### config.mk
export PLATFORM = asap7
export DESIGN_NAME = comb_sweep_tester
export DESIGN_NICKNAME = d
export VERILOG_FILES = /design/src/rtl/comb_sweep_tester_pkg.sv /design/src/rtl/comb_sweep_tester_golden.sv /design/src/rtl/comb_sweep_tester.sv
export SDC_FILE = /design/constraint.sdc
export NUM_CORES = 1
export LEC_CHECK = 0
export ABC_AREA = 1
export BUFFER_PORTS_ARGS = -buffer_cell BUFx2_ASAP7_75t_R
export CORE_UTILIZATION = 55
export CORNER = BC
export CTS_CLUSTER_DIAMETER = 30
export DETAILED_ROUTE_END_ITERATION = 10
export GPL_ROUTABILITY_DRIVEN = 0
export PLACE_DENSITY = 0.86
export SLEW_MARGIN = 40
export SYNTH_ARGS = -nofsm -noshare
export SYNTH_HDL_FRONTEND = slang
export SYNTH_HIERARCHICAL = 1
export SYNTH_MINIMUM_KEEP_SIZE = 0
export SYNTH_SLANG_ARGS = --single-unit
### constraint.sdc
# times in ps, capacitances in fF
create_clock -name clk -period 300 [get_ports clk]
set_input_delay 15 -clock clk [delete_from_list [all_inputs] [get_ports clk]]
set_output_delay 15 -clock clk [all_outputs]
set_load 5 [all_outputs]
### src/rtl/comb_sweep_tester_pkg.sv
// comb_sweep_tester_pkg: shared state encoding, widths, MISR constants and MISR step
package comb_sweep_tester_pkg;
   typedef enum logic [1:0] {S_IDLE, S_SETTLE, S_CHECK, S_DONE} state_t;
   localparam int VEC_W = 6;
   localparam int Y_W   = 5;
   localparam int SIG_W = 16;
   localparam logic [SIG_W-1:0] MISR_POLY = 16'h1021;
   localparam logic [SIG_W-1:0] MISR_SEED = 16'hFFFF;
   localparam logic [VEC_W-1:0] LAST_VEC  = 6'd63;
   function automatic logic [SIG_W-1:0] misr_step(input logic [SIG_W-1:0] sig, input logic [Y_W-1:0] y);
      return {sig[SIG_W-2:0], 1'b0} ^ (sig[SIG_W-1] ? MISR_POLY : '0) ^ {{(SIG_W-Y_W){1'b0}}, y};
   endfunction
endpackage

### src/rtl/comb_sweep_tester_golden.sv
// comb_golden: reference model of the six-input / five-output function unit
module comb_golden
   import comb_sweep_tester_pkg::*;
(
   input  logic [VEC_W-1:0] i_vec,
   output logic [Y_W-1:0]   o_y
);
   logic w_a, w_b, w_c, w_d, w_e, w_f;
   assign {w_a, w_b, w_c, w_d, w_e, w_f} = i_vec;
   assign o_y[4] = (w_a & w_b) | (w_c & w_d);
   assign o_y[3] = ((w_a & w_b & w_c) | (w_d & w_e)) & w_f;
   assign o_y[2] = ~((w_a | ~w_b) & ((w_c & w_d) | w_e));
   assign o_y[1] = (~w_a & w_d) | (w_b & w_d);
   assign o_y[0] = (w_c & ~w_d) | (~w_b & ~w_d) | (w_a & w_b & ~w_c & w_d);
endmodule

### src/rtl/comb_sweep_tester.sv
// comb_sweep_tester: sweeps all 64 input vectors, checks responses, keeps error stats and MISR
module comb_sweep_tester
   import comb_sweep_tester_pkg::*;
#(
   parameter int unsigned SETTLE_CYCLES = 2
) (
   input  logic             clk,
   input  logic             rst_n,
   input  logic             start,
   output logic [VEC_W-1:0] dut_in,
   input  logic [Y_W-1:0]   dut_y,
   output logic             busy,
   output logic             done,
   output logic             pass,
   output logic [6:0]       err_count,
   output logic [VEC_W-1:0] first_fail_vec,
   output logic [Y_W-1:0]   first_fail_y,
   output logic [SIG_W-1:0] signature
);
   state_t           r_state, w_next;
   logic [3:0]       r_cnt;
   logic [VEC_W-1:0] r_vec;
   logic [6:0]       r_err;
   logic [VEC_W-1:0] r_ffv;
   logic [Y_W-1:0]   r_ffy;
   logic [SIG_W-1:0] r_sig;
   logic             r_busy, r_done;
   logic [Y_W-1:0]   w_exp;
   logic             w_accept, w_settle_end, w_last, w_mismatch;

   comb_golden u_golden (.i_vec(r_vec), .o_y(w_exp));

   assign w_accept     = start && (r_state == S_IDLE || r_state == S_DONE);
   assign w_settle_end = r_cnt == 4'(SETTLE_CYCLES - 1);
   assign w_last       = r_vec == LAST_VEC;
   assign w_mismatch   = dut_y != w_exp;

   assign dut_in         = r_vec;
   assign busy           = r_busy;
   assign done           = r_done;
   assign pass           = r_done && (r_err == '0);
   assign err_count      = r_err;
   assign first_fail_vec = r_ffv;
   assign first_fail_y   = r_ffy;
   assign signature      = r_sig;

   // state register
   always_ff @(posedge clk or negedge rst_n) begin
      if (!rst_n) r_state <= S_IDLE;
      else        r_state <= w_next;
   end

   // next-state: start accepted only when idle or finished, one CHECK cycle per vector
   always_comb begin
      w_next = r_state;
      case (r_state)
         S_IDLE, S_DONE: if (start) w_next = S_SETTLE;
         S_SETTLE:       if (w_settle_end) w_next = S_CHECK;
         S_CHECK:        w_next = w_last ? S_DONE : S_SETTLE;
         default:        w_next = S_IDLE;
      endcase
   end

   // datapath: stimulus, settle counter, error capture, MISR and registered status flags
   always_ff @(posedge clk or negedge rst_n) begin
      if (!rst_n) begin
         r_cnt  <= '0;
         r_vec  <= '0;
         r_err  <= '0;
         r_ffv  <= '0;
         r_ffy  <= '0;
         r_sig  <= '0;
         r_busy <= 1'b0;
         r_done <= 1'b0;
      end else begin
         r_busy <= (w_next == S_SETTLE) || (w_next == S_CHECK);
         r_done <= w_next == S_DONE;
         if (w_accept) begin
            r_cnt <= '0;
            r_vec <= '0;
            r_err <= '0;
            r_ffv <= '0;
            r_ffy <= '0;
            r_sig <= MISR_SEED;
         end else if (r_state == S_SETTLE) begin
            r_cnt <= w_settle_end ? 4'd0 : r_cnt + 4'd1;
         end else if (r_state == S_CHECK) begin
            r_cnt <= '0;
            r_sig <= misr_step(r_sig, dut_y);
            if (w_mismatch) begin
               r_err <= r_err + 7'd1;
               if (r_err == '0) begin
                  r_ffv <= r_vec;
                  r_ffy <= dut_y;
               end
            end
            if (!w_last) r_vec <= r_vec + VEC_W'(1);
         end
      end
   end
endmodule
# Word-level counts from Yosys, hierarchy flattened
# Index checks and enable logic that the tools add are counted.
dict set report word_totals {
  register_bits 48
  input_bits 8
  output_inout_bits 43
  elab_cells 94
}
dict set report op_classes {
  addsub 3
  n_eq_ne 11
  muxes 30
  n_bitwise 26
  reduce_logical 15
}
# cell n
set op_table {}
lappend op_table {{$mux 6} 9}
lappend op_table {{$mux 16} 3}
lappend op_table {{$mux 7} 4}
lappend op_table {{$mux 5} 5}
lappend op_table {{$mux 4} 4}
lappend op_table {{$xor 16x13->16} 1}
lappend op_table {{$xor 16x5->16} 1}
lappend op_table {{$mux 13} 1}
lappend op_table {{$and 1x1->1} 12}
lappend op_table {{$eq 2x2->1 const B} 4}
lappend op_table {{$add 7x1->7 const B} 1}
lappend op_table {{$logic_not 7->1} 1}
lappend op_table {{$or 1x1->1} 7}
lappend op_table {{$add 6x1->6 const B} 1}
lappend op_table {{$eq 6x6->1 const B} 1}
lappend op_table {{$mux 2} 3}
lappend op_table {{$pmux 2 s3} 1}
lappend op_table {{$reduce_and 3->1} 2}
lappend op_table {{$reduce_bool 2->1} 3}
lappend op_table {{$ne 5x5->1} 1}
lappend op_table {{$not 1->1} 5}
lappend op_table {{$add 4x1->4 const B} 1}
lappend op_table {{$eq 2x1->1 const B} 2}
lappend op_table {{$eq 4x1->1 const B} 1}
lappend op_table {{other kinds (8)} 11}

# Depth between registers and ports, before layout
# Gate-level depths: netlist of run 1.
dict set report depth {
  ltp_word 9
  depth_mapped 13
  ltp_nobuf 10
}

# By module
# Netlist of run 1, hierarchy kept.
# module instances cells_per_inst area_each_um2 seq_area_each_um2
set modules_own_cells {}
lappend modules_own_cells {comb_sweep_tester 1 289 41.918 18.196}
lappend modules_own_cells {comb_golden 1 18 1.720 0.000}

# Worst setup path before layout of run 1
# Ideal clock, no wire load.
dict set report synth_timing {
  path_kind {register -> register}
  startpoint {register r_vec[4] (netlist: dut_in[4])}
  endpoint {register r_ffv[5] (netlist: first_fail_vec[5])}
  setup_ps 15.0
  arrival_time_ps 253.2
  t_required_ps 285.0
  slack_ps 31.8
  stages_incl_launch_ff 13
  path_buffers 2
  synth_period_minus_slack_ps 268.2
  path_cell_list {DFFASRHQNx1 -> INVx1 -> BUFx6f -> INVx3 -> OAI21x1 -> OAI21x1 -> XOR2x2 -> NOR2x1 -> NAND2x1 -> OAI21x1 -> BUFx3 -> OAI21x1 -> NAND2x2}
}
dict set report synth_between {
  elab_chain_len 7
  elab_cells_between_ends 19
  classes_between {1 x eq/ne; 16 x bitwise; 2 x reduce/logical}
}
# item line_no
set synth_rtl {}
lappend synth_rtl {{from (decl)} comb_sweep_tester.sv:22} ;# logic [VEC_W-1:0] r_vec;
lappend synth_rtl {{from (signal assigned)} comb_sweep_tester.sv:97} ;# if (!w_last) r_vec <= r_vec + VEC_W'(1);
lappend synth_rtl {{$and 1x1->1 / $not 1->1 (equally long branches)} comb_sweep_tester_golden.sv:14} ;# assign o_y[0] = (w_c & ~w_d) | (~w_b & ~w_d) | (w_a & w_b & ~w_c & w_d);
lappend synth_rtl {{$and 1x1->1} comb_sweep_tester_golden.sv:14}
lappend synth_rtl {{$and 1x1->1 / $or 1x1->1 (equally long branches)} comb_sweep_tester_golden.sv:14}
lappend synth_rtl {{$or 1x1->1 (*)} comb_sweep_tester_golden.sv:14}
lappend synth_rtl {{named net w_exp[0]} comb_sweep_tester.sv:28} ;# logic [Y_W-1:0] w_exp;
lappend synth_rtl {{$ne 5x5->1 (*)} comb_sweep_tester.sv:36} ;# assign w_mismatch = dut_y != w_exp;
lappend synth_rtl {{$reduce_bool 2->1 (no source line) (*)} n/a}
lappend synth_rtl {{$reduce_and 4->1 (no source line) (*)} n/a}
lappend synth_rtl {{to (signal assigned)} comb_sweep_tester.sv:93} ;# r_ffv <= r_vec;
lappend synth_rtl {{to (decl)} comb_sweep_tester.sv:24} ;# logic [VEC_W-1:0] r_ffv;
# The timed path passes the listed nets; every way through them passes the cells marked *.
# A chain may end at the register's enable or synchronous reset.

# Worst setup path after layout of run 1
# Same ends and word-level chain as after synthesis.

==> flow_summary.yaml, run 1 <==
sta:
  fin_setup_tns_ps: 0
  rsz0062_at_grt: "no"
  relSlewSlack_pct: 51.08
  setup_viol: 0
  fin_worst_skew_ps: 4.124
  worst_pin_slew_ps: 156.6
  fin_crit_sh_pct: 91.08
  finalHoldViolations: 0
  max_freq_mhz: 3660
  min_period_ps: 273.2
  drv_slew: 0
finish:
  seq_area_um2: 18.20
  synthToLayoutAreaGrowth_pct: 18.01
  nNetsFinal: 418
  multi_input_area_um2: 21.14
  antenna_cells: 0
  fin_util_pct: 67.30
  fill_cells: 414
  drive_above_1_share_pct: 27.49
placed_design:
  hpwl_um: 557.4
  port_buffers: 50
clock_tree:
  cts.sinks: 48
  clockBufferDepth: 2
  clkTransAtPathRegs_ps: 31
  insertion_delay_ps: 42
  cts-htree-levels: 2
  cts_buffers: 5
  postCtsSetupBuffers: 0
  cts_tree: "done"
  clock-root-buffer: "BUFx2"
detailed_routing:
  drc: 0
  wire_per_inst_um: 1.528
  vias_per_cell: 5.981
  wl_um: 726
  via_count: 2841
  ant_nets: 0
  wl_m2_um: 254
  wl_m3_um: 383
  dr_wl_m4_um: 69
  drt_iter0_markers: 71
  first_pass_iters: 3
floorplan:
  design.core.area_um2: 76.52
  fp.dieW_um: 10.91
  ios: 51
  die_y_um: 10.91
  rows: 32
  die_area_um2: 119.0
  initial_utilization_pct: 57.03
global_routing:
  grt_start_max_net_pins: 49
  grt_pass1_wl_mm: 1.224
  grt.total_usage_pct: 7.711
  grt_overflow_total: 0
  first_global_vias: 2705
yosys:
  synth_cell_types: 32
  yosys_warnings: 33
  synth_seq_cells: 48
  synth-seq-area-share_pct: 41.70
  syn_inst: 307
  synthesis.area_um2: 43.64
  postSynthAreaPerCell_um2: 0.1421
pwr:
  p_int_uw: 633.9
  p_comb_share_pct: 60.8
  peakVddDrop_mv: 6.860
  p_clk_share_pct: 9.4
  power.share.sequential_pct: 29.8
  p_leak_uw: 0.02795
  p_per_area_nw_per_um2: 25250
  power.switching_uw: 666.6
  swShare_pct: 51.26
setup_path:
  worstPathRequired_ps: 328
  crit_type: "reg -> reg"
  r2r-start: "dut_in[4]"
  worstPathArrival_ps: 302
  crit_chain: "INVx1 > NAND2x1 > OAI21x1 > XNOR2x2 > NAND2x1 > NOR2x2 > AOI21x1 > BUFx6f > NAND3x1 > NAND2x2"
  worstPathMaxFanout: 13
  cp-endpoint: "first_fail_vec[5]"
  r2r_setup_slack_ps: 27
  r2r_end: "first_fail_vec[5]"
  worst_path_most_repeated_cell: "NAND2x1"
  r2r_cells: 10
  critical-path-max-stage-delay_ps: 61
  crit_start: "dut_in[4]"
  cp_slowest_cell: "DFFASRHQNx1"
  crit_path_start_kind: "register"
  cp-end-kind: "register"
flow_run:
  drv_cap: 0
hold_path:
  holdCritPathClass: "in -> async"
run_status:
  status: "complete, no violations"
==> area by class of cell <==
| class | count | share of cell area [%] |
|---|---|---|
| clock buffer | 7 | 1.189 |
| multi-input combinational | 183 | 41.05 |
| inverter | 61 | 5.351 |
| sequential | 48 | 35.33 |
| tie | 48 | 4.077 |
| timing repair buffer | 63 | 9.202 |
| tap | 64 | 3.624 |
| clock inverter | 1 | 0.1699 |
==> placed cells by master, fill, tap and decap left out, types with 4 or more instances in the layout <==
| cell type | instances |
|---|---|
| AOI22x1 | 17 |
| AO21x1 | 7 |
| NOR2x1 | 20 |
| INVx1 | 58 |
| AND2x2 | 8 |
| XNOR2x2 | 5 |
| NAND2x1 | 37 |
| AND3x1 | 8 |
| AND4x1 | 4 |
| OAI21x1 | 26 |
| TIEHIx1 | 48 |
| BUFx3 | 5 |
| AOI21x1 | 8 |
| XOR2x2 | 16 |
| NAND2x2 | 4 |
| BUFx2 | 63 |
| DFFASRHQNx1 | 48 |
| NAND3x1 | 12 |
==> critical path, delay by kind of cell, from the launching register on <==
kind | cells | cell delay (ps)
xor+xnor | 1 | 27
simple gates | 5 | 57
compound gates | 2 | 44
flops | 1 | 61
buf+inv | 2 | 67
==> kinds of logic after synthesis <==
kind of cell	Yosys count	share of synthesized area, %
xor+xnor	21	7.718
other cells	1	0.1002
compound gates	64	17.81
simple gates	98	22.92
buf+inv	75	9.756
flops	48	41.70
==> Yosys cell counts (all sizes together) <==
cell       number  area share [%]
DFFASRHQN      48              42
AOI21           8             2.1
OAI21          26             6.9
OA21            2            0.47
INV            61             6.3
NOR3            1            0.37
AND2            9             1.9
NAND3          12             4.4
BUF            14             3.4
NOR2           22             4.7
XNOR2           5             1.8
OR4             1            0.23
OAI22           2            0.67
AO32            1            0.27
XOR2           16             5.9
AO21            8             1.6
AND3            8             1.6
NAND2          41             8.8
TIEHI           1            0.10
AND4            4            0.94
AOI22          17             5.7
==> how the worst min path moves through the flow <==
stage | endpoint | slack [ps] | depth (start not counted)
floorplan | busy | -2 | 0
global placement | signature[3] | 42 | 1
detailed placement | r_cnt[2] | 43 | 3
CTS | err_count[4] | 0.8 | 1
global route | signature[3] | 4 | 4
finish | err_count[5] | 7 | 2
==> registers in the layout (all words and copies together), names as in the netlist <==
name            count
signature          16
err_count           7
dut_in              6
first_fail_vec      6
first_fail_y        5
r_cnt               4
r_state             2
busy                1
done                1
==> timing repair <==
| item | in CTS | in global routing |
|---|---|---|
| hold buffers | 6 | 1 |
| resized for setup | 0 | 0 |
| hold endpoints to repair | 9 | 2 |
==> metrics by stage <==
stage / instance area [µm²] / worst slack (ps) / hold WS, ps / instances / power (µW)
floorplan: 45.69 / 31.82 / -1.904 / 354 / 1089
global placement: 50.29 / 39.15 / 42.25 / 460 / 1180
detailed placement: 50.29 / 33.82 / 42.69 / 460 / 1188
CTS: 51.42 / 28.33 / 0.7989 / 474 / 1307
global route: 51.50 / 17.00 / 3.949 / 475 / 1347
finish: 51.50 / 26.75 / 7.352 / 475 / 1301
==> routing by layer <==
| layer | part of all wire (%) | track usage (%) | vias to the layer above |
|---|---|---|---|
| M1 | - | - | 1118 |
| M2 | 35 | 16.71 | 1541 |
| M3 | 53 | 16.21 | 151 |
| M4 | 9.5 | 2.407 | 31 |
| M5 | 2.8 | 2.153 | 0 |
| M6 | 0 | 0 | 0 |
| M7 | 0 | 0 | - |
==> power groups by stage <==
stage	clock (µW)	combinational [µW]	sequential, µW
after floorplan	0	712	377
after global placement	0	786	393
after detailed placement	0	792	396
after CTS	123	795	388
after global routing	130	824	393
final	122	791	388
Power figures use the tool's default switching activity.
==> run 2, diff against run 1 <==
--- a/config.mk
+++ b/config.mk
@@ -11,8 +11,9 @@
 export CORNER = BC
 export CTS_CLUSTER_DIAMETER = 30
+export CTS_CLUSTER_SIZE = 14
 export DETAILED_ROUTE_END_ITERATION = 10
 export GPL_ROUTABILITY_DRIVEN = 0
 export PLACE_DENSITY = 0.86
-export SLEW_MARGIN = 40
+export SLEW_MARGIN = 30
 export SYNTH_ARGS = -nofsm -noshare
 export SYNTH_HDL_FRONTEND = slang
==> constraint.sdc (replaced) <==
# times in ps, capacitances in fF
create_clock -name clk -period 300 [get_ports clk]
set_input_delay 30 -clock clk [delete_from_list [all_inputs] [get_ports clk]]
set_output_delay 30 -clock clk [all_outputs]
set_load 5 [all_outputs]
==> run 2 against run 1 <==
  * Worst setup slack barely moved
  * Sequential power barely moved
  * Register-to-register slack barely moved
  * Sequential cell count did not move
  * Critical endpoint unchanged
==> flow_summary.yaml, run 2 (synthesis gave the netlist of run 1 again) <==
finish:
  nNetsFinal: 411
  antenna_cells: 0
  layout_common_cells: "58 x INVx1, 56 x BUFx2, 48 x DFFASRHQNx1, 48 x TIEHIx1, 37 x NAND2x1"
  final_common_cell: "INVx1"
  fin_area_um2: 50.99
  largest_reg_flops: 16
  synthToLayoutAreaGrowth_pct: 16.84
  drive_above_1_share_pct: 26.24
placed_design:
  place_area_um2: 50.29
  port_buffers: 50
  hpwl_um: 557.4
setup_path:
  cp_top_family: "buffers and inverters"
  r2r_cells: 10
  path_buf_inv: 2
  crit_path_start_kind: "register"
  r2r_setup_slack_ps: 27
  crit_chain: "INVx1 > NAND2x1 > OAI21x1 > XNOR2x2 > NAND2x1 > NOR2x2 > AOI21x1 > BUFx6f > NAND3x1 > NAND2x2"
  cp_slowest_cell: "DFFASRHQNx1"
  cp-end-kind: "register"
  r2r_end: "first_fail_vec[5]"
  r2r-start: "dut_in[4]"
  crit_type: "reg -> reg"
  worstPathRequired_ps: 328
  worstPathMaxFanout: 13
  worstPathArrival_ps: 302
  critical-path-max-stage-delay_ps: 61
  worst_path_most_repeated_cell: "NAND2x1"
clock_tree:
  insertion_delay_ps: 42
  clock-root-buffer: "BUFx2"
  postCtsSetupBuffers: 0
  cts_buffers: 5
  clkTransAtPathRegs_ps: 32
  cts-htree-levels: 2
  clockBufferDepth: 2
  post_cts_resized: 0
  cts.sinks: 48
  cts_tree: "done"
  ctsHoldBuffers: 0
sta:
  rsz0062_at_grt: "no"
  max_freq_mhz: 3660
  fin_setup_tns_ps: 0
  setup_viol: 0
  relSlewSlack_pct: 49.56
  fin_crit_sh_pct: 91.07
  worst_pin_slew_ps: 161.4
  finalHoldViolations: 0
  drv_slew: 0
  fin_worst_skew_ps: 4.892
  min_period_ps: 273.2
run_status:
  status: "complete, no violations"
floorplan:
  initial_utilization_pct: 57.03
  die_area_um2: 119.0
  design.core.area_um2: 76.52
  ios: 51
  fp.dieW_um: 10.91
  rows: 32
  die_y_um: 10.91
flow_run:
  drv_cap: 0
global_routing:
  first_global_vias: 2682
  grt_pass1_wl_mm: 1.216
  grt_start_max_net_pins: 49
  grt.total_usage_pct: 7.664
  grt_overflow_total: 0
pwr:
  p_per_area_nw_per_um2: 25460
  power_uw: 1298
  p_leak_uw: 0.02764
  peakVddDrop_mv: 6.860
detailed_routing:
  first_pass_iters: 3
  vias_per_cell: 6.019
  drt_iter0_markers: 73
  via_count: 2817
  ant_nets: 0
  wl_um: 722
  wire_per_inst_um: 1.543
  drc: 0
hold_path:
  holdCritPathClass: "in -> async"
[run 2: cell count changes in the layout (fill, tap and decap cells not counted)]
cell	before	now
BUFx2	63	56
[run 2: area by class of cell]
cell class / instances / area (µm²)
Tap cell: 64 / 1.866
Clock inverter: 1 / 0.08748
Multi-Input combinational cell: 183 / 21.14
Timing Repair Buffer: 56 / 4.228
Inverter: 61 / 2.756
Sequential cell: 48 / 18.20
Fill cell: 417 / 25.53
Clock buffer: 7 / 0.6124
Tie cell: 48 / 2.100
[run 2: worst reg2reg max path, stage by stage (launching register included)]
cell and delay [ps]:
DFFASRHQNx1 61, INVx1 39, NAND2x1 14, OAI21x1 16
XNOR2x2 28, NAND2x1 12, NOR2x2 10, AOI21x1 28
BUFx6f 28, NAND3x1 15, NAND2x2 9
[run 2: where the power goes]
part           internal [µW]  total [µW]  switching (µW)  leakage, µW
Clock                   44.3         123            78.2     0.000478
Combinational            273         788             515       0.0217
Sequential               315         388            72.6      0.00551
Total                    632        1300             666       0.0276
[run 2: worst max-delay path by stage]
| stage | from | to | slack, ps | cells after the start |
|---|---|---|---|---|
| 5_1_grt | dut_in[4] | first_fail_vec[5] | 17 | 10 |
| 3_5_place_dp | dut_in[4] | first_fail_vec[5] | 34 | 10 |
| 4_1_cts | dut_in[4] | first_fail_vec[5] | 28 | 10 |
| 6_report | dut_in[4] | first_fail_vec[5] | 27 | 10 |
| 3_3_place_gp | dut_in[4] | first_fail_vec[5] | 39 | 10 |
| 2_1_floorplan | dut_in[4] | first_fail_vec[5] | 32 | 12 |
[run 2: stage by stage]
step | hold slack (ps) | utilization (%) | std cells | setup WS [ps]
after CTS | 10.19 | 66.63 | 468 | 28.33
final | 9.407 | 66.63 | 468 | 26.80
after global placement | 42.25 | 65.72 | 460 | 39.15
after global routing | 8.514 | 66.63 | 468 | 17.00
after detailed placement | 42.88 | 65.72 | 460 | 33.82
after floorplan | 13.10 | - | 354 | 31.82
[run 2: per-layer routing]
layer	vias to the layer above	wire [µm]	share of wire, %	track usage, %
M1	1104	-	-	-
M2	1529	249	34	16.65
M3	153	381	53	16.05
M4	31	70	9.7	2.407
M5	0	20	2.8	2.153
M6	0	0	0	0
M7	-	0	0	0
==> run 3, diff against run 2 <==
SETUP_SLACK_MARGIN = 40.0   (was unset)
==> run 3 against run 2 <==
  * Maximum frequency increased by 9.4%
  * Sequential cell count unchanged
  * Wire length decreased by 1.1%
  * Core utilization increased by 0.86 points
  * Critical path depth unchanged
  * Die area unchanged
  * Largest power group unchanged
==> flow_summary.yaml, run 3 (synthesis gave the netlist of run 1 again) <==
placed_design:
  hpwl_um: 563.1
  port_buffers: 50
  post-place-ws_ps: 47.24
hold_path:
  holdCritPathClass: "in -> reg"
  worstHoldEndpoint: "signature[3]"
  hold_start: "dut_y[3]"
  hold_depth: 3
sta:
  fin_setup_tns_ps: 0
  relSlewSlack_pct: 52.54
  min_period_ps: 249.7
  finalHoldViolations: 0
  drv_slew: 0
  setup_viol: 0
  fin_crit_sh_pct: 83.24
  rsz0062_at_grt: "no"
  max_freq_mhz: 4004
  fin_worst_skew_ps: 5.167
  worst_pin_slew_ps: 151.9
  worst_slack_ps: 50.27
pwr:
  p_clk_share_pct: 10.0
  power.share.sequential_pct: 29.2
  p_leak_uw: 0.02848
  power.switching_uw: 671.7
  swShare_pct: 50.89
  p_int_uw: 648.3
  peakVddDrop_mv: 8.131
  power_uw: 1320
  p_per_area_nw_per_um2: 25560
  p_comb_share_pct: 60.8
floorplan:
  design.core.area_um2: 76.52
  rows: 32
  initial_utilization_pct: 57.03
  die_area_um2: 119.0
  die_y_um: 10.91
  ios: 51
  fp.dieW_um: 10.91
clock_tree:
  clock-root-buffer: "BUFx2"
  clkTransAtPathRegs_ps: 36
  cts.sinks: 48
  ctsHoldBuffers: 0
  insertion_delay_ps: 44
  cts_buffers: 5
  cts-htree-levels: 2
  clockBufferDepth: 2
  cts_tree: "done"
finish:
  fill_cells: 404
  layout_common_cells: "55 x INVx1, 55 x BUFx2, 48 x DFFASRHQNx1, 48 x TIEHIx1, 37 x NAND2x1"
  antenna_cells: 0
  synthToLayoutAreaGrowth_pct: 18.34
  nNetsFinal: 418
  drive_above_1_share_pct: 28.22
  largest_reg_flops: 16
  fin_util_pct: 67.49
setup_path:
  cp-end-kind: "register"
  r2r_cells: 10
  worstPathMaxFanout: 11
  r2r_setup_slack_ps: 50
  r2r-start: "dut_in[2]"
  r2r_end: "first_fail_y[1]"
  crit_type: "reg -> reg"
  worstPathArrival_ps: 279
  worstPathRequired_ps: 329
  crit_path_start_kind: "register"
detailed_routing:
  ant_nets: 0
  drt_iter0_markers: 55
  wl_um: 714
  wl_m2_um: 261
  wire_per_inst_um: 1.503
  drc: 0
  vias_per_cell: 6.025
  dr_wl_m4_um: 80
  via_count: 2862
  wl_m3_um: 352
  first_pass_iters: 3
run_status:
  status: "complete, no violations"
global_routing:
  grt_start_max_net_pins: 49
  grt_overflow_total: 0
  grt.total_usage_pct: 7.665
  first_global_vias: 2647
  grt_pass1_wl_mm: 1.207
flow_run:
  drv_cap: 0
run 3: power groups by stage:
stage	clock network (µW)	registers [µW]	logic, µW
2_1_floorplan	0	377	712
3_3_place_gp	0	400	769
3_5_place_dp	0	402	777
4_1_cts	133	395	779
5_1_grt	139	391	838
6_report	132	386	802
run 3: worst max-delay path: stages, from the launching register on:
cell and delay, ps:
DFFASRHQNx1 55, INVx2 18, AND2x4 20, AO21x2 20
XOR2x2 20, NOR2x1 9, NAND2x1 7, OAI21x1 27
BUFx3 31, OAI21x1 11, NAND2x1 12
run 3: repair_timing:
action	4_1_cts	5_1_grt
endpoints found under the setup margin	0	12
setup buffers	0	8
gates resized for setup	0	1
run 3: area by class of cell:
class | count | area [µm²] | area share [%]
Clock buffer | 6 | 0.5978 | 1.158
Clock inverter | 2 | 0.1604 | 0.3106
Inverter | 61 | 2.799 | 5.421
Multi-Input combinational cell | 183 | 21.14 | 40.94
Sequential cell | 48 | 18.20 | 35.23
Tap cell | 64 | 1.866 | 3.614
Tie cell | 48 | 2.100 | 4.065
Timing Repair Buffer | 63 | 4.782 | 9.260
run 3: routing by layer:
layer	share of wire [%]	global-route usage, %
M7	0	0
M6	0	0
M5	2.7	2.083
M4	11	3.210
M3	49	15.16
M2	37	17.06
run 3: how the worst max path moves through the flow:
stage	start	endpoint	slack, ps	depth (start not counted)
3_3_place_gp	dut_in[2]	first_fail_vec[5]	51	10
6_report	dut_in[2]	first_fail_y[1]	50	10
4_1_cts	dut_in[2]	first_fail_vec[5]	40	10
2_1_floorplan	dut_in[4]	first_fail_vec[5]	43	12
3_5_place_dp	dut_in[2]	first_fail_vec[5]	47	10
5_1_grt	dut_in[2]	first_fail_y[1]	42	10
run 3: per-stage QoR:
step           instance area [µm²]  hold slack, ps  std cells
2_1_floorplan                45.72           13.10        354
3_3_place_gp                 50.17           42.11        459
3_5_place_dp                 50.17           42.42        459
4_1_cts                      50.93           8.246        467
5_1_grt                      51.64           6.937        475
6_report                     51.64           7.813        475
